Note: the PDK is modified. The flow below ran on ASAP7 with modified .lib files, in which the cells' delays, pin capacitances and power were randomly rescaled. The results are therefore not those of the original ASAP7. The other PDK files (.lef, .gds, wire RC) are unchanged.

$ cat src/rtl/ascii_tx_sequencer_pkg.sv
// Shared types and constants for the ASCII transmit sequencer.
// Optional feature macro: ASCII_TX_CRLF_EN (appends CR/LF after each packet).
package ascii_tx_sequencer_pkg;

   // Sequencer states; TERM only exists when CR/LF termination is built in.
   typedef enum logic [2:0] {
      ST_IDLE      = 3'd0,
      ST_START     = 3'd1,
      ST_WAIT_CONV = 3'd2,
      ST_SEND      = 3'd3,
`ifdef ASCII_TX_CRLF_EN
      ST_TERM      = 3'd4,
`endif
      ST_DONE      = 3'd5
   } state_t;

   localparam int         PAYLOAD_BYTES  = 10;
   localparam int         PAYLOAD_IDX_W  = $clog2(PAYLOAD_BYTES);
   localparam logic [7:0] ASCII_CR       = 8'h0D;
   localparam logic [7:0] ASCII_LF       = 8'h0A;

   // Counter must hold 0 .. timeout-1; never narrower than one bit.
   function automatic int timeout_cnt_width(input int timeout);
      return (timeout < 2) ? 1 : $clog2(timeout);
   endfunction

   localparam int CONV_TIMEOUT_DEFAULT = 16;
   localparam int TIMEOUT_CNT_W        = timeout_cnt_width(CONV_TIMEOUT_DEFAULT);

endpackage

$ cat src/rtl/ascii_tx_sequencer_serializer.sv
// Byte serializer: holds the ten converted ASCII bytes and streams them
// LSB byte first over a valid/ready handshake.
// Optional feature macro: ASCII_TX_CRLF_EN (adds CR then LF after payload).
module ascii_byte_serializer
   import ascii_tx_sequencer_pkg::*;
(
   input  logic        clk,
   input  logic        rst_n,
   input  logic        i_load,
   input  logic [79:0] i_ascii,
   input  logic        i_send,
`ifdef ASCII_TX_CRLF_EN
   input  logic        i_term,
   output logic        o_term_done,
`endif
   input  logic        i_tx_ready,
   output logic        o_tx_valid,
   output logic [7:0]  o_tx_data,
   output logic        o_payload_done
);

   logic [79:0]              r_shift;
   logic [PAYLOAD_IDX_W-1:0] r_idx;
   logic                     w_payload_xfer;

   // A payload byte moves only on a handshake; otherwise data is held stable.
   assign w_payload_xfer = i_send && i_tx_ready;
   assign o_payload_done = w_payload_xfer && (r_idx == PAYLOAD_IDX_W'(PAYLOAD_BYTES - 1));

`ifdef ASCII_TX_CRLF_EN
   logic r_term_sel;   // 0 = CR pending, 1 = LF pending

   assign o_tx_valid  = i_send || i_term;
   assign o_tx_data   = i_term ? (r_term_sel ? ASCII_LF : ASCII_CR) : r_shift[7:0];
   assign o_term_done = i_term && i_tx_ready && r_term_sel;

   // Terminator byte select: toggles per accepted CR/LF byte, wraps back to CR.
   always_ff @(posedge clk or negedge rst_n) begin
      if (!rst_n) begin
         r_term_sel <= 1'b0;
      end else if (i_load) begin
         r_term_sel <= 1'b0;
      end else if (i_term && i_tx_ready) begin
         r_term_sel <= ~r_term_sel;
      end
   end
`else
   assign o_tx_valid = i_send;
   assign o_tx_data  = r_shift[7:0];
`endif

   // Shift register and byte index: load on conversion result, shift per byte.
   // NOTE: the data register is reset too, so tx_data reads 0 out of reset
   // instead of whatever the last packet left behind.
   always_ff @(posedge clk or negedge rst_n) begin
      if (!rst_n) begin
         r_shift <= '0;
         r_idx   <= '0;
      end else if (i_load) begin
         r_shift <= i_ascii;
         r_idx   <= '0;
      end else if (w_payload_xfer) begin
         r_shift <= {8'h00, r_shift[79:8]};
         r_idx   <= r_idx + PAYLOAD_IDX_W'(1);
      end
   end

endmodule

$ cat src/rtl/ascii_tx_sequencer.sv
// ASCII transmit sequencer: accepts a 5-byte hex packet, hands it to an
// external hex-to-ASCII converter, then streams the 10 ASCII bytes to a UART.
// Optional feature macro: ASCII_TX_CRLF_EN (CR/LF appended, 12 bytes/packet).
module ascii_tx_sequencer
   import ascii_tx_sequencer_pkg::*;
#(
   parameter int CONV_TIMEOUT = 16
) (
   input  logic        clk,
   input  logic        rst_n,
   input  logic        in_valid,
   output logic        in_ready,
   input  logic [39:0] in_data,
   output logic        conv_valid,
   output logic        conv_active,
   output logic [39:0] conv_data_out,
   input  logic        conv_ready,
   input  logic [79:0] conv_ascii,
   output logic        tx_valid,
   input  logic        tx_ready,
   output logic [7:0]  tx_data,
   output logic        busy,
   output logic        err_timeout
);

   localparam int CNT_W = timeout_cnt_width(CONV_TIMEOUT);

   state_t           r_state;
   logic [CNT_W-1:0] r_to_cnt;
   logic [39:0]      r_conv_data;
   logic             r_err;
   logic             w_load;
   logic             w_timeout_hit;
   logic             w_payload_done;

   // Status outputs decode straight from the state register.
   assign in_ready      = (r_state == ST_IDLE);
   assign busy          = (r_state != ST_IDLE);
   assign conv_valid    = (r_state == ST_START);
   assign conv_active   = (r_state != ST_WAIT_CONV);
   assign conv_data_out = r_conv_data;
   assign err_timeout   = r_err;

   // conv_ready wins over timeout expiry in the same cycle.
   assign w_load        = (r_state == ST_WAIT_CONV) && conv_ready;
   assign w_timeout_hit = (r_state == ST_WAIT_CONV) && !conv_ready &&
                          (r_to_cnt == CNT_W'(CONV_TIMEOUT - 1));

`ifdef ASCII_TX_CRLF_EN
   logic w_term_done;
`endif

   ascii_byte_serializer u_serializer (
      .clk            (clk),
      .rst_n          (rst_n),
      .i_load         (w_load),
      .i_ascii        (conv_ascii),
      .i_send         (r_state == ST_SEND),
`ifdef ASCII_TX_CRLF_EN
      .i_term         (r_state == ST_TERM),
      .o_term_done    (w_term_done),
`endif
      .i_tx_ready     (tx_ready),
      .o_tx_valid     (tx_valid),
      .o_tx_data      (tx_data),
      .o_payload_done (w_payload_done)
   );

   // Main FSM with packet capture, converter timeout and error pulse.
   // NOTE: all state here uses non-blocking assignments so every register
   // samples pre-edge values, independent of statement order.
   always_ff @(posedge clk or negedge rst_n) begin
      if (!rst_n) begin
         r_state     <= ST_IDLE;
         r_to_cnt    <= '0;
         r_conv_data <= '0;
         r_err       <= 1'b0;
      end else begin
         r_err <= 1'b0;
         case (r_state)
            ST_IDLE: begin
               if (in_valid) begin
                  r_conv_data <= in_data;
                  r_state     <= ST_START;
               end
            end
            ST_START: begin
               r_to_cnt <= '0;
               r_state  <= ST_WAIT_CONV;
            end
            ST_WAIT_CONV: begin
               if (conv_ready) begin
                  r_state <= ST_SEND;
               end else if (w_timeout_hit) begin
                  r_err   <= 1'b1;
                  r_state <= ST_IDLE;
               end else begin
                  r_to_cnt <= r_to_cnt + CNT_W'(1);
               end
            end
            ST_SEND: begin
               if (w_payload_done) begin
`ifdef ASCII_TX_CRLF_EN
                  r_state <= ST_TERM;
`else
                  r_state <= ST_DONE;
`endif
               end
            end
`ifdef ASCII_TX_CRLF_EN
            ST_TERM: begin
               if (w_term_done) r_state <= ST_DONE;
            end
`endif
            ST_DONE: r_state <= ST_IDLE;
            default: r_state <= ST_IDLE;
         endcase
      end
   end

endmodule

$ cat config.mk
export PLATFORM = asap7
export DESIGN_NAME = ascii_tx_sequencer
export DESIGN_NICKNAME = d
export VERILOG_FILES = /design/src/rtl/ascii_tx_sequencer_pkg.sv /design/src/rtl/ascii_tx_sequencer_serializer.sv /design/src/rtl/ascii_tx_sequencer.sv
export SDC_FILE = /design/constraint.sdc
export NUM_CORES = 1
export LEC_CHECK = 0
export ABC_CLOCK_PERIOD_IN_PS = 340
export BUFFER_PORTS_ARGS = -buffer_cell BUFx4_ASAP7_75t_R
export CAP_MARGIN = 15
export CORE_AREA = 1.2 1.2 17.5 17.7
export CORNER = TC
export CTS_CLUSTER_DIAMETER = 50
export DETAILED_ROUTE_END_ITERATION = 10
export DIE_AREA = 0 0 18.7 18.9
export GPL_TIMING_DRIVEN = 0
export SLEW_MARGIN = 25
export SYNTH_ARGS = -nofsm -noshare
export SYNTH_HDL_FRONTEND = slang
export SYNTH_HIERARCHICAL = 1
export SYNTH_MINIMUM_KEEP_SIZE = 0
export SYNTH_SLANG_ARGS = --single-unit
export TC_NLDM_LIB_FILES = /design/modified/asap7sc7p5t_AO_RVT_TT_nldm_211120.lib /design/modified/asap7sc7p5t_INVBUF_RVT_TT_nldm_220122.lib /design/modified/asap7sc7p5t_OA_RVT_TT_nldm_211120.lib /design/modified/asap7sc7p5t_SIMPLE_RVT_TT_nldm_211120.lib /design/modified/asap7sc7p5t_SEQ_RVT_TT_nldm_220123.lib
export TNS_END_PERCENT = 50
$ cat constraint.sdc
# times in ps, capacitances in fF
create_clock -name clk -period 340 [get_ports clk]
set_input_delay 68 -clock clk [delete_from_list [all_inputs] [get_ports clk]]
set_output_delay 68 -clock clk [all_outputs]
set_load 5 [all_outputs]
$ cat asap7_excerpts/config.mk
# Excerpt of asap7/config.mk
# A value set with ?= is a default, which the design's own settings replace.
export DONT_USE_CELLS          = *x1p*_ASAP7* *xp*_ASAP7*
export DONT_USE_CELLS          += SDF* ICG*
export IO_PLACER_H             ?= M4
export IO_PLACER_V             ?= M5
export MIN_ROUTING_LAYER       ?= M2
export MIN_CLK_ROUTING_LAYER   ?= M4
export MAX_ROUTING_LAYER       ?= M7
$ cat asap7_excerpts/tech.lef
# Excerpt of asap7/lef/asap7_tech_1x_201209.lef
LAYER M1
  TYPE ROUTING ;
  DIRECTION VERTICAL ;
  PITCH 0.036 ;
  WIDTH 0.018 ;
END M1
LAYER M2
  TYPE ROUTING ;
  DIRECTION HORIZONTAL ;
  WIDTH 0.018 ;
  PITCH 0.045 0.036 ;
END M2
LAYER M3
  TYPE ROUTING ;
  DIRECTION VERTICAL ;
  PITCH 0.036 ;
  WIDTH 0.018 ;
END M3
LAYER M4
  TYPE ROUTING ;
  DIRECTION HORIZONTAL ;
  PITCH 0.048 ;
  WIDTH 0.024 ;
END M4
LAYER M5
  TYPE ROUTING ;
  DIRECTION VERTICAL ;
  PITCH 0.048 ;
  WIDTH 0.024 ;
END M5
LAYER M6
  TYPE ROUTING ;
  DIRECTION HORIZONTAL ;
  PITCH 0.064 ;
  WIDTH 0.032 ;
END M6
LAYER M7
  TYPE ROUTING ;
  DIRECTION VERTICAL ;
  PITCH 0.064 ;
  WIDTH 0.032 ;
  TYPE ROUTING ;
  DIRECTION VERTICAL ;
END M7
# Excerpt of asap7/lef/asap7sc7p5t_28_R_1x_220121a.lef
SITE asap7sc7p5t
  CLASS CORE ;
  SIZE 0.054 BY 0.270 ;
END asap7sc7p5t
$ cat asap7_excerpts/setRC.tcl
# Excerpt of asap7/setRC.tcl
# kohm/um and fF/um, for estimates until the routed wires are extracted.
set_layer_rc -layer M2 -resistance 4.62311E-02 -capacitance 1.84542E-01
set_layer_rc -layer M3 -resistance 3.63251E-02 -capacitance 1.53955E-01
set_layer_rc -layer M4 -resistance 2.03083E-02 -capacitance 1.89434E-01
set_layer_rc -layer M5 -resistance 1.93005E-02 -capacitance 1.71593E-01
set_layer_rc -layer M6 -resistance 1.18619E-02 -capacitance 1.76146E-01
set_layer_rc -layer M7 -resistance 1.25311E-02 -capacitance 1.47030E-01
set_wire_rc -signal -resistance 3.23151E-02 -capacitance 1.73323E-01
set_wire_rc -clock -resistance 5.13971E-02 -capacitance 1.44549E-01
$ cat asap7_excerpts/modified/cells.lib
/* modified .lib (not the original values) */
/* An excerpt, not the whole library; the values are the modified ones that the flow read. Cells:
   for some kinds of gate, the type with the most total area after synthesis. It also covers part of
   the worst setup path after layout. Some of that path's arcs have their delay table, with only the
   index points near the path's slews and loads. Further tables are examples, with their first few
   index points only. Units and nominal conditions, the same in each file, are given once. Other
   cells, attributes and tables are omitted. */
/* /design/modified/asap7sc7p5t_AO_RVT_TT_nldm_211120.lib (modified) */
library (asap7sc7p5t_AO_RVT_TT_nldm_211120) {
  delay_model : table_lookup;
  capacitive_load_unit (1,ff);
  leakage_power_unit : "1pW";
  time_unit : "1ps";
  voltage_unit : "1V";
  nom_voltage : 0.7;
  lu_table_template (delay_template_7x7_x1) {
    variable_1 : input_net_transition;
    variable_2 : total_output_net_capacitance;
  }
  power_lut_template (power_template_7x7_x1) {
    variable_1 : input_transition_time;
    variable_2 : total_output_net_capacitance;
  }
  cell (AOI211x1_ASAP7_75t_R) {
    area : 0.17496;
    leakage_power () {
      value : 55.7187;
    }
    pin (Y) {
      direction : output;
      function : "(!A1 * !B * !C) + (!A2 * !B * !C)";
      max_capacitance : 46.08;
      timing () {
        related_pin : "A1";
        timing_sense : negative_unate;
        timing_type : combinational;
        cell_rise (delay_template_7x7_x1) {
          index_1 ("5, 10, 20");
          index_2 ("0.72, 1.44");
          values ( \
            "11.558, 15.2088", \
            "12.6916, 16.3523", \
            "14.5772, 18.2822" \
          );
        }
      }
      internal_power () {
        related_pin : "C";
        when : "(!A1 * !A2 * !B)";
        rise_power (power_template_7x7_x1) {
          index_1 ("5, 10, 20");
          index_2 ("0.72, 1.44, 2.88");
          values ( \
            "0.180852, 0.183226, 0.185301", \
            "0.176429, 0.178719, 0.182179", \
            "0.172768, 0.175238, 0.176547" \
          );
        }
      }
    }
    pin (A1) {
      direction : input;
      capacitance : 0.878847;
      rise_capacitance : 0.870296;
      fall_capacitance : 0.878847;
    }
    pin (A2) {
      direction : input;
      capacitance : 0.968412;
      rise_capacitance : 0.951523;
      fall_capacitance : 0.968412;
    }
    pin (B) {
      direction : input;
      capacitance : 0.942319;
      rise_capacitance : 0.92765;
      fall_capacitance : 0.942319;
    }
    pin (C) {
      direction : input;
      capacitance : 1.03168;
      rise_capacitance : 1.03168;
      fall_capacitance : 1.03096;
    }
  }
}
/* /design/modified/asap7sc7p5t_INVBUF_RVT_TT_nldm_220122.lib (modified) */
library (asap7sc7p5t_INVBUF_RVT_TT_nldm_211120) {
  lu_table_template (delay_template_7x7_x1) {
    variable_1 : input_net_transition;
    variable_2 : total_output_net_capacitance;
  }
  cell (BUFx2_ASAP7_75t_R) {
    area : 0.0729;
    leakage_power () {
      value : 133.697;
    }
    pin (Y) {
      direction : output;
      function : "A";
      max_capacitance : 92.16;
      timing () {
        related_pin : "A";
        timing_sense : positive_unate;
        timing_type : combinational;
        cell_fall (delay_template_7x7_x1) {
          index_1 ("10, 20");
          index_2 ("5.76, 11.52");
          values ( \
            "21.9358, 29.3884", \
            "24.6519, 32.1831" \
          );
        }
      }
    }
    pin (A) {
      direction : input;
      capacitance : 0.518251;
      rise_capacitance : 0.518251;
      fall_capacitance : 0.518203;
    }
  }
  cell (BUFx4_ASAP7_75t_R) {
    area : 0.10206;
    pin (Y) {
      direction : output;
      function : "A";
      max_capacitance : 184.32;
      timing () {
        related_pin : "A";
        timing_sense : positive_unate;
        timing_type : combinational;
        cell_rise (delay_template_7x7_x1) {
          index_1 ("5, 10");
          index_2 ("2.88, 5.76");
          values ( \
            "18.2942, 21.2393", \
            "19.5648, 22.6392" \
          );
        }
      }
    }
    pin (A) {
      direction : input;
      capacitance : 0.522588;
      rise_capacitance : 0.522588;
      fall_capacitance : 0.522436;
    }
  }
  cell (INVx1_ASAP7_75t_R) {
    area : 0.04374;
    leakage_power () {
      value : 31.7185;
    }
    pin (Y) {
      direction : output;
      function : "!A";
      max_capacitance : 46.08;
      timing () {
        related_pin : "A";
        timing_sense : negative_unate;
        timing_type : combinational;
        cell_rise (delay_template_7x7_x1) {
          index_1 ("20, 40");
          index_2 ("5.76, 11.52");
          values ( \
            "23.694, 40.1805", \
            "29.1722, 45.6345" \
          );
        }
      }
    }
    pin (A) {
      direction : input;
      capacitance : 0.725316;
      rise_capacitance : 0.725316;
      fall_capacitance : 0.724987;
    }
  }
}
/* /design/modified/asap7sc7p5t_OA_RVT_TT_nldm_211120.lib (modified) */
library (asap7sc7p5t_OA_RVT_TT_nldm_211120) {
  lu_table_template (delay_template_7x7_x1) {
    variable_1 : input_net_transition;
    variable_2 : total_output_net_capacitance;
  }
  cell (OA31x2_ASAP7_75t_R) {
    area : 0.2187;
    leakage_power () {
      value : 152.898;
    }
    pin (Y) {
      direction : output;
      function : "(A1 * B1) + (A2 * B1) + (A3 * B1)";
      max_capacitance : 92.16;
      timing () {
        related_pin : "A1";
        timing_sense : positive_unate;
        timing_type : combinational;
        cell_rise (delay_template_7x7_x1) {
          index_1 ("5, 10, 20");
          index_2 ("1.44, 2.88, 5.76");
          values ( \
            "32.9801, 37.7573, 45.783", \
            "34.6804, 39.4485, 47.4905", \
            "38.3313, 43.1048, 51.1455" \
          );
        }
      }
    }
    pin (A1) {
      direction : input;
      capacitance : 1.08456;
      rise_capacitance : 1.06464;
      fall_capacitance : 1.08456;
    }
    pin (A2) {
      direction : input;
      capacitance : 1.09017;
      rise_capacitance : 1.07225;
      fall_capacitance : 1.09017;
    }
    pin (A3) {
      direction : input;
      capacitance : 1.30828;
      rise_capacitance : 1.30828;
      fall_capacitance : 1.30647;
    }
    pin (B1) {
      direction : input;
      capacitance : 0.617214;
      rise_capacitance : 0.617214;
      fall_capacitance : 0.60768;
    }
  }
}
/* /design/modified/asap7sc7p5t_SIMPLE_RVT_TT_nldm_211120.lib (modified) */
library (asap7sc7p5t_SIMPLE_RVT_TT_nldm_211120) {
  lu_table_template (delay_template_7x7_x1) {
    variable_1 : input_net_transition;
    variable_2 : total_output_net_capacitance;
  }
  power_lut_template (power_template_7x7_x1) {
    variable_1 : input_transition_time;
    variable_2 : total_output_net_capacitance;
  }
  cell (AND3x1_ASAP7_75t_R) {
    area : 0.08748;
    leakage_power () {
      value : 90.684;
    }
    pin (Y) {
      direction : output;
      function : "(A * B * C)";
      max_capacitance : 46.08;
      timing () {
        related_pin : "B";
        timing_sense : positive_unate;
        timing_type : combinational;
        cell_rise (delay_template_7x7_x1) {
          index_1 ("40, 80");
          index_2 ("1.44, 2.88, 5.76");
          values ( \
            "28.3037, 33.7334, 43.5984", \
            "33.17, 38.7015, 48.715" \
          );
        }
      }
      internal_power () {
        related_pin : "C";
        rise_power (power_template_7x7_x1) {
          index_1 ("5, 10, 20");
          index_2 ("0.72, 1.44, 2.88");
          values ( \
            "0.0759583, 0.0792718, 0.0828331", \
            "0.0734605, 0.0766221, 0.0802048", \
            "0.0697781, 0.0726466, 0.0744262" \
          );
        }
      }
    }
    pin (A) {
      direction : input;
      capacitance : 0.613345;
      rise_capacitance : 0.612666;
      fall_capacitance : 0.613345;
    }
    pin (B) {
      direction : input;
      capacitance : 0.575136;
      rise_capacitance : 0.575136;
      fall_capacitance : 0.562745;
    }
    pin (C) {
      direction : input;
      capacitance : 0.574382;
      rise_capacitance : 0.574382;
      fall_capacitance : 0.560848;
    }
  }
  cell (NAND2x1_ASAP7_75t_R) {
    area : 0.08748;
    leakage_power () {
      value : 71.1637;
    }
    pin (Y) {
      direction : output;
      function : "(!A) + (!B)";
      max_capacitance : 46.08;
      timing () {
        related_pin : "A";
        timing_sense : negative_unate;
        timing_type : combinational;
        cell_rise (delay_template_7x7_x1) {
          index_1 ("5, 10, 20");
          index_2 ("0.72, 1.44");
          values ( \
            "7.67905, 9.87256", \
            "8.94845, 11.214", \
            "11.6555, 13.8783" \
          );
        }
      }
    }
    pin (A) {
      direction : input;
      capacitance : 0.92087;
      rise_capacitance : 0.92087;
      fall_capacitance : 0.887193;
    }
    pin (B) {
      direction : input;
      capacitance : 0.921008;
      rise_capacitance : 0.919624;
      fall_capacitance : 0.921008;
    }
  }
  cell (NOR2x1_ASAP7_75t_R) {
    area : 0.08748;
    leakage_power () {
      value : 93.5516;
    }
    pin (Y) {
      direction : output;
      function : "(!A * !B)";
      max_capacitance : 46.08;
      timing () {
        related_pin : "A";
        timing_sense : negative_unate;
        timing_type : combinational;
        cell_rise (delay_template_7x7_x1) {
          index_1 ("5, 10");
          index_2 ("0.72, 1.44, 2.88");
          values ( \
            "8.64141, 11.2537, 16.3999", \
            "10.0414, 12.6743, 17.8473" \
          );
        }
      }
    }
    pin (A) {
      direction : input;
      capacitance : 1.26171;
      rise_capacitance : 1.21432;
      fall_capacitance : 1.26171;
    }
    pin (B) {
      direction : input;
      capacitance : 1.28165;
      rise_capacitance : 1.28165;
      fall_capacitance : 1.27853;
    }
  }
  cell (OR4x2_ASAP7_75t_R) {
    area : 0.11664;
    leakage_power () {
      value : 80.8727;
    }
    pin (Y) {
      direction : output;
      function : "(A) + (B) + (C) + (D)";
      max_capacitance : 92.16;
      timing () {
        related_pin : "A";
        timing_sense : positive_unate;
        timing_type : combinational;
        cell_rise (delay_template_7x7_x1) {
          index_1 ("5, 10");
          index_2 ("1.44, 2.88, 5.76");
          values ( \
            "18.7313, 22.6773, 29.8649", \
            "20.8642, 24.7375, 31.955" \
          );
        }
      }
    }
    pin (A) {
      direction : input;
      capacitance : 0.766585;
      rise_capacitance : 0.766585;
      fall_capacitance : 0.765276;
    }
    pin (B) {
      direction : input;
      capacitance : 0.711534;
      rise_capacitance : 0.696417;
      fall_capacitance : 0.711534;
    }
    pin (C) {
      direction : input;
      capacitance : 0.707338;
      rise_capacitance : 0.692659;
      fall_capacitance : 0.707338;
    }
    pin (D) {
      direction : input;
      capacitance : 0.729802;
      rise_capacitance : 0.713931;
      fall_capacitance : 0.729802;
    }
  }
  cell (TIEHIx1_ASAP7_75t_R) {
    area : 0.04374;
    leakage_power () {
      value : 0.517331;
    }
    pin (H) {
      direction : output;
      function : "1";
    }
  }
  cell (XNOR2x2_ASAP7_75t_R) {
    area : 0.16038;
    leakage_power () {
      value : 177.403;
    }
    pin (Y) {
      direction : output;
      function : "(A * B) + (!A * !B)";
      max_capacitance : 92.16;
      timing () {
        related_pin : "A";
        timing_sense : positive_unate;
        timing_type : combinational;
        when : "B";
        cell_rise (delay_template_7x7_x1) {
          index_1 ("5, 10");
          index_2 ("1.44, 2.88, 5.76");
          values ( \
            "16.5346, 19.3251, 24.1172", \
            "17.4064, 20.1965, 24.9896" \
          );
        }
      }
    }
    pin (A) {
      direction : input;
      capacitance : 1.18664;
      rise_capacitance : 1.18144;
      fall_capacitance : 1.18664;
    }
    pin (B) {
      direction : input;
      capacitance : 1.14722;
      rise_capacitance : 1.14722;
      fall_capacitance : 1.01964;
    }
  }
}
/* /design/modified/asap7sc7p5t_SEQ_RVT_TT_nldm_220123.lib (modified) */
library (asap7sc7p5t_SEQ_RVT_TT_nldm_220123) {
  lu_table_template (delay_template_7x7) {
    variable_1 : input_net_transition;
    variable_2 : total_output_net_capacitance;
  }
  power_lut_template (passive_power_template_7x1) {
    variable_1 : input_transition_time;
  }
  cell (DFFASRHQNx1_ASAP7_75t_R) {
    area : 0.37908;
    leakage_power () {
      value : 196.217;
    }
    pin (QN) {
      direction : output;
      function : "IQN";
      max_capacitance : 46.08;
      timing () {
        related_pin : "CLK";
        timing_sense : non_unate;
        timing_type : rising_edge;
        cell_fall (delay_template_7x7) {
          index_1 ("5, 10, 20");
          index_2 ("0.72, 1.44");
          values ( \
            "53.8858, 59.877", \
            "55.6486, 61.6536", \
            "59.1068, 65.1134" \
          );
        }
      }
    }
    pin (CLK) {
      direction : input;
      capacitance : 0.620285;
      rise_capacitance : 0.620285;
      fall_capacitance : 0.617869;
      internal_power () {
        when : "(!D * !RESETN * !SETN * !QN)";
        rise_power (passive_power_template_7x1) {
          index_1 ("5, 10");
          values ( \
            "0.216281, 0.213927" \
          );
        }
      }
    }
    pin (D) {
      direction : input;
      capacitance : 0.75265;
      rise_capacitance : 0.75265;
      fall_capacitance : 0.748732;
    }
    pin (RESETN) {
      direction : input;
      capacitance : 0.991319;
      rise_capacitance : 0.991319;
      fall_capacitance : 0.988014;
    }
    pin (SETN) {
      direction : input;
      capacitance : 1.44646;
      rise_capacitance : 1.4435;
      fall_capacitance : 1.44646;
    }
    ff (IQN,IQNN) {
      clear : "!SETN";
      clocked_on : "CLK";
      next_state : "!D";
      preset : "!RESETN";
    }
  }
}
Results with the modified .lib:
# Yosys cells after proc, flatten, opt, wreduce, memory -nomap -nowiden

Cells that the tools add are included.

Logic and storage cells: 47
Register bits after elaboration: 132

Reduce and logical (&&, ||, !) cells: 13
Add/sub/neg operators: 2
Equal/unequal tests: 11
Muxes and demuxes: 15

Operators by type and width:

| operator                                                              | count |
|---|---|
| 80-bit two-way mux                                                    | 2 |
| 4-bit two-way mux                                                     | 4 |
| 3-bit two-way mux                                                     | 4 |
| 3-bit case mux with 4 select lines                                    | 1 |
| 4-bit by 1-bit adder with 4-bit output, second input constant         | 2 |
| 4-bit equality test, second input constant                            | 2 |
| 2-bit != test, second input constant                                  | 4 |
| 4-bit case mux with 2 select lines                                    | 1 |
| 3-bit by 2-bit equality test with 1-bit output, second input constant | 2 |
| 3-bit AND reduction                                                   | 2 |
| 1-bit logical AND                                                     | 5 |
| 2-bit nonzero test                                                    | 2 |
| 3-bit by 1-bit equality test with 1-bit output, second input constant | 1 |
| 3-bit zero test                                                       | 1 |
| 1-bit two-way mux                                                     | 3 |
| 3-bit by 2-bit != test with 1-bit output, second input constant       | 1 |
| 3-bit != test, second input constant                                  | 1 |
| 3-bit nonzero test                                                    | 1 |
| 2-bit AND reduction                                                   | 1 |
| 1-bit zero test                                                       | 1 |

# Depth between registers and ports, before layout

Depth in word-level cells: 6
Gate-level depth with buffers: 8
Gate-level depth less buffers: 6

# By module

Netlist, hierarchy kept.

Modules (own cells, without submodules):

| module                | sequential area each (µm²) | area an instance (µm²) | times used | cells each |
|---|---|---|---|---|
| ascii_byte_serializer | 31.843                     | 66.295                 | 1          | 394 |
| ascii_tx_sequencer    | 18.196                     | 32.251                 | 1          | 225 |

# Worst setup path before layout

No wires, ideal clock.

Path type: flip-flop to flip-flop
Start point: register r_state[1]
End point: register r_state[2]
Stages on the path, launching flop included: 8
Clock period less this slack: 269.5 ps
Data required time: 317.6 ps
Data arrival time: 247.1 ps
Setup time: 22.4 ps
Slack: 70.5 ps
Cell sequence: DFFASRHQNx1 -> BUFx2 -> INVx1 -> AND3x1 -> BUFx4f -> AND2x2 -> AND5x1 -> AND4x1

Word-level cells in the longest chain between the ends: 5

RTL lines:

| item                                           | line                                | RTL |
|---|---|---|
| from (decl)                                    | ascii_tx_sequencer.sv:28            | `state_t r_state;` |
| from (signal assigned)                         | ascii_tx_sequencer.sv:74            | `r_state <= ST_IDLE;` |
| from (signal assigned)                         | ascii_tx_sequencer.sv:84            | `r_state <= ST_START;` |
| from (signal assigned)                         | ascii_tx_sequencer.sv:89            | `r_state <= ST_WAIT_CONV;` |
| 3-bit by 2-bit equality test with 1-bit output | ascii_tx_sequencer.sv:58            | `.i_send (r_state == ST_SEND),` |
| 1-bit logical AND                              | ascii_tx_sequencer_serializer.sv:27 | `assign w_payload_xfer = i_send && i_tx_ready;` |
| 1-bit logical AND                              | ascii_tx_sequencer_serializer.sv:28 | `assign o_payload_done = w_payload_xfer && (r_idx == PAYLOAD_IDX_W'(PAYLOAD_BYTES - 1));` |
| named net w_payload_done                       | ascii_tx_sequencer.sv:34            | `logic w_payload_done;` |
| 2-bit != test (no source line)                 | --                                  |  |
| 3-bit AND reduction (no source line)           | --                                  |  |

The timed path passes the listed nets, and every way through them passes these cells.
A chain may end at the register's enable or synchronous reset.

# Worst setup path in the final report

Start point: register r_state[1]
End point: output tx_valid

Word-level cells in the longest chain between the ends: 1

RTL lines:

| item                                           | line                     | RTL |
|---|---|---|
| 3-bit by 2-bit equality test with 1-bit output | ascii_tx_sequencer.sv:58 |  |
| to (decl)                                      | ascii_tx_sequencer.sv:19 | `output logic tx_valid,` |

No other way between the ends.

# The excerpt's cells in the synthesized netlist

Instances and area:

| cell type        | count | area (µm²) |
|---|---|---|
| DFFASRHQNx1      | 132   | 50.039 |
| AOI211x1         | 73    | 12.772 |
| AND3x1           | 79    | 6.911 |
| NOR2x1           | 50    | 4.374 |
| INVx1            | 60    | 2.624 |
| BUFx2            | 34    | 2.479 |
| OA31x2           | 2     | 0.437 |
| NAND2x1          | 4     | 0.350 |
| OR4x2            | 2     | 0.233 |
| XNOR2x2          | 1     | 0.160 |
| TIEHIx1          | 2     | 0.087 |
| other types (21) | 180   | 18.079 |
| total            | 619   | 98.546 |

# Worst setup path after layout, arc by arc

Loads are pin plus wire capacitance. Wire resistance can move a delay away from a plain table lookup.

Path type: flip-flop to output port
Clock arrival at the launching flip-flop: 63.1 ps

Arcs:

| cell type   | arc     | edges      | wire delay to the input (ps) | input slew (ps) | load (fF) | arc delay (ps) | output arrival (ps) |
|---|---|---|---|---|---|---|---|
| DFFASRHQNx1 | CLK->QN | rise->fall | 0.0                          | 12.8            | 0.53      | 55.0           | 118.2 |
| BUFx2       | A->Y    | fall->fall | 0.0                          | 19.6            | 6.17      | 24.4           | 142.5 |
| INVx1       | A->Y    | fall->rise | 1.4                          | 21.3            | 7.64      | 29.1           | 173.0 |
| AND3x1      | B->Y    | rise->rise | 0.6                          | 53.4            | 5.31      | 43.4           | 217.0 |
| BUFx2       | A->Y    | rise->rise | 0.5                          | 44.9            | 0.60      | 20.4           | 238.0 |
| BUFx4       | A->Y    | rise->rise | 0.0                          | 6.5             | 5.39      | 21.0           | 259.0 |

Data arrival time: 259.6 ps
Data required time: 272.0 ps
Slack: 12.4 ps

Results with the modified .lib:
==> run summary <==
status: complete, no violations
first-pass GRT wire length: 3.702 mm
DP Worst Slack: 49.22 ps
vias in the first global route: 6772
DR pass1 iterations: 4
placed cell areas: 126.7 sq um
Reg2Reg Setup Slack: 48 ps
Max Cap Violations: 0
critical path's top delay family: buffers and inverters
Worst-Skew Late Latency: 64 ps
max_slew headroom: 60.51%
Port Buffers: 177
via count: 7044
commonest cells after routing, fill and taps aside: 177 x BUFx4, 132 x DFFASRHQNx1, 132 x TIEHIx1
Distinct cells, synth: 32
die height: 18.90 um
Cell Rows: 60
Pwr Density: 21210 nW/um^2
Max FO, Critical Path: 10
antenna-violating nets left: 0
gr usage total: 8.267%
Antenna diodes: 0
Max Slew Vio Count: 0
Routability Congestion: 0.5157
Filler cells: 1389
Slew @ Worst Pin: 126.4 ps
#FFs+latches synth: 132
Critical R2R Capture: r_state[1]
Area contributors post-synth: DFFASRHQNx1 51%, AOI211x1 13%, AO21x2 7.4%
Setup Crit Path Kind: register to output port
total negative slack: 0 ps
LEAKAGE: 76.93 nW
CTS tree: built
# clock sinks: 132
CTS Buffer Depth: 2
final WL: 2.370 mm
Worst setup SP type: register
Core ar.: 263.3 sq um
Worst Skew: 5.275 ps
maximum number of pins on one net before global-route repair: 53
Ys Warns: 33
peak supply drop: 8.165 mV
H-tree depth: 4
Total Nets Final: 1073
CP endpoint kind: output port
endpoints failing setup: 0
WP data required: 272 ps
Starting Density: 37.43%
routed wl M4: 158 um
DR vias/cell: 6.516
drt wl/cell: 2.192 um
Layout Cells excl Fill: 1081
crit-path cells: BUFx2, INVx1, AND3x1, BUFx2, BUFx4
R2R depth: 8
Period minus WS final: 327.6 ps
most common cell after layout, fill and taps aside: BUFx4
Netlist Area Pre-Place: 98.55 sq um
M3 wire length: 1.107 mm
data arrival time of the critical path: 260 ps
HPWL after detailed placement: 1.774 mm
die area: 353.4 sq um
Final Hold Vio Count: 0
sequential area share after synthesis: 50.78%
area of the multi-input gates: 40.17 sq um
Clock transition at path regs: 15 ps
Total Power: 2.827 mW
Layout area overhead: 35.26%
Tightest Hold Check Type: input port to asynchronous set/reset pin
Worst Slack Setup Final: 12.39 ps
Register Area: 50.04 sq um
design area: 133.3 sq um
DRC violations left: 0
syn_area_per_cell: 0.1592 sq um
share of layout cells above drive strength 1: 38.40%
R2R Path Start: r_state[1]
Die Wd: 18.70 um
worst path buffer plus inverter count: 4
gate count of the mapped netlist: 619
Crit path top cell by count: BUFx2
f_max: 3.052 GHz
delay of the slowest critical-path stage: 55 ps
final hold slack: 7.616 ps
area leader, netlist: DFFASRHQNx1
Final Cycle Share: 96.36%
Inst Count DP: 1048
fin util: 50.62%
RSZ-0062 raised after global routing: no
CTS buffer count: 17
M2 WL: 929 um
Synth top area share: 50.78%
clock root buffer: BUFx4
First DRT Iteration DRCs: 113
slowest CP cell: DFFASRHQNx1
Boundary Pins: 179
total gr overflow: 0
## cell type report
type	count	share of cell area, %
Tap cell	120	2.625
Sequential cell	132	37.54
Tie cell	132	4.332
Inverter	60	1.969
Clock buffer	24	4.168
Buffer	65	4.222
Multi-Input combinational cell	360	30.14
Timing Repair Buffer	180	14.27
Clock inverter	8	0.7329
## cells by family after synthesis
group | Yosys count | share of synthesized area [%]
AOI/OAI and AO/OA | 206 | 26.65
and+or+nand+nor | 153 | 13.95
DFF | 132 | 50.78
buffers and inverters | 125 | 8.374
other | 2 | 0.08877
xor gates and xnor gates | 1 | 0.1627
## repair_timing
action / in CTS / in global routing
endpoints found under the hold margin: 0 / 3
setup buffers: 0 / 0
hold buffers: 0 / 1
gates resized for setup: 0 / 0
## worst reg2reg max path: stages, from the launching register on
cell,delay [ps]
DFFASRHQNx1,55
BUFx2,24
INVx1,30
AND3x1,44
BUFx4f,27
AND2x2,26
AND5x1,40
AOI21x1,10
OA21x2,30
## worst max-delay path by stage
stage	from	end	slack [ps]	cells past startpoint
3_3_place_gp	r_state[1]	r_state[2]	47	7
5_1_grt	r_state[1]	tx_valid	2	5
2_1_floorplan	r_state[1]	r_state[2]	70	7
3_5_place_dp	r_state[1]	r_state[2]	49	7
6_report	r_state[1]	tx_valid	12	5
4_1_cts	r_state[1]	tx_valid	12	5
## routing by layer
layer | up-vias | global-route usage (%) | part of all wire [%]
M7 | - | 0 | 0
M6 | 2 | 0 | 0
M5 | 2 | 4.031 | 7.3
M4 | 147 | 2.331 | 6.7
M3 | 351 | 15.45 | 47
M2 | 3885 | 19.12 | 39
M1 | 2657 | - | -
## registers in the layout, indices dropped and copies added, names as in the netlist
name / flops
u_serializer/r_shift: 80
conv_data_out: 40
r_to_cnt: 4
u_serializer/r_idx: 4
r_state: 3
err_timeout: 1
## power breakdown
part           internal, mW  switching (mW)  total (mW)  leakage (nW)
logic                 0.642           0.740        1.38          52.1
clock network         0.370           0.242       0.612          8.92
registers             0.651           0.183       0.834          15.9
## cell usage after synthesis, drive strengths merged
cell / instances
OAI21: 3
AND2: 8
AOI21: 1
NOR2: 50
AO22: 8
XNOR2: 1
NAND3: 1
BUF: 65
AND3: 79
AOI211: 73
INV: 60
AND4: 2
AND5: 2
OR3: 1
AO21: 114
OA211: 1
DFFASRHQN: 132
OA31: 2
OR4: 3
TIEHI: 2
OA21: 4
OR2: 1
NAND2: 5
OR5: 1
Note: power is estimated with default switching activity, not from simulation.
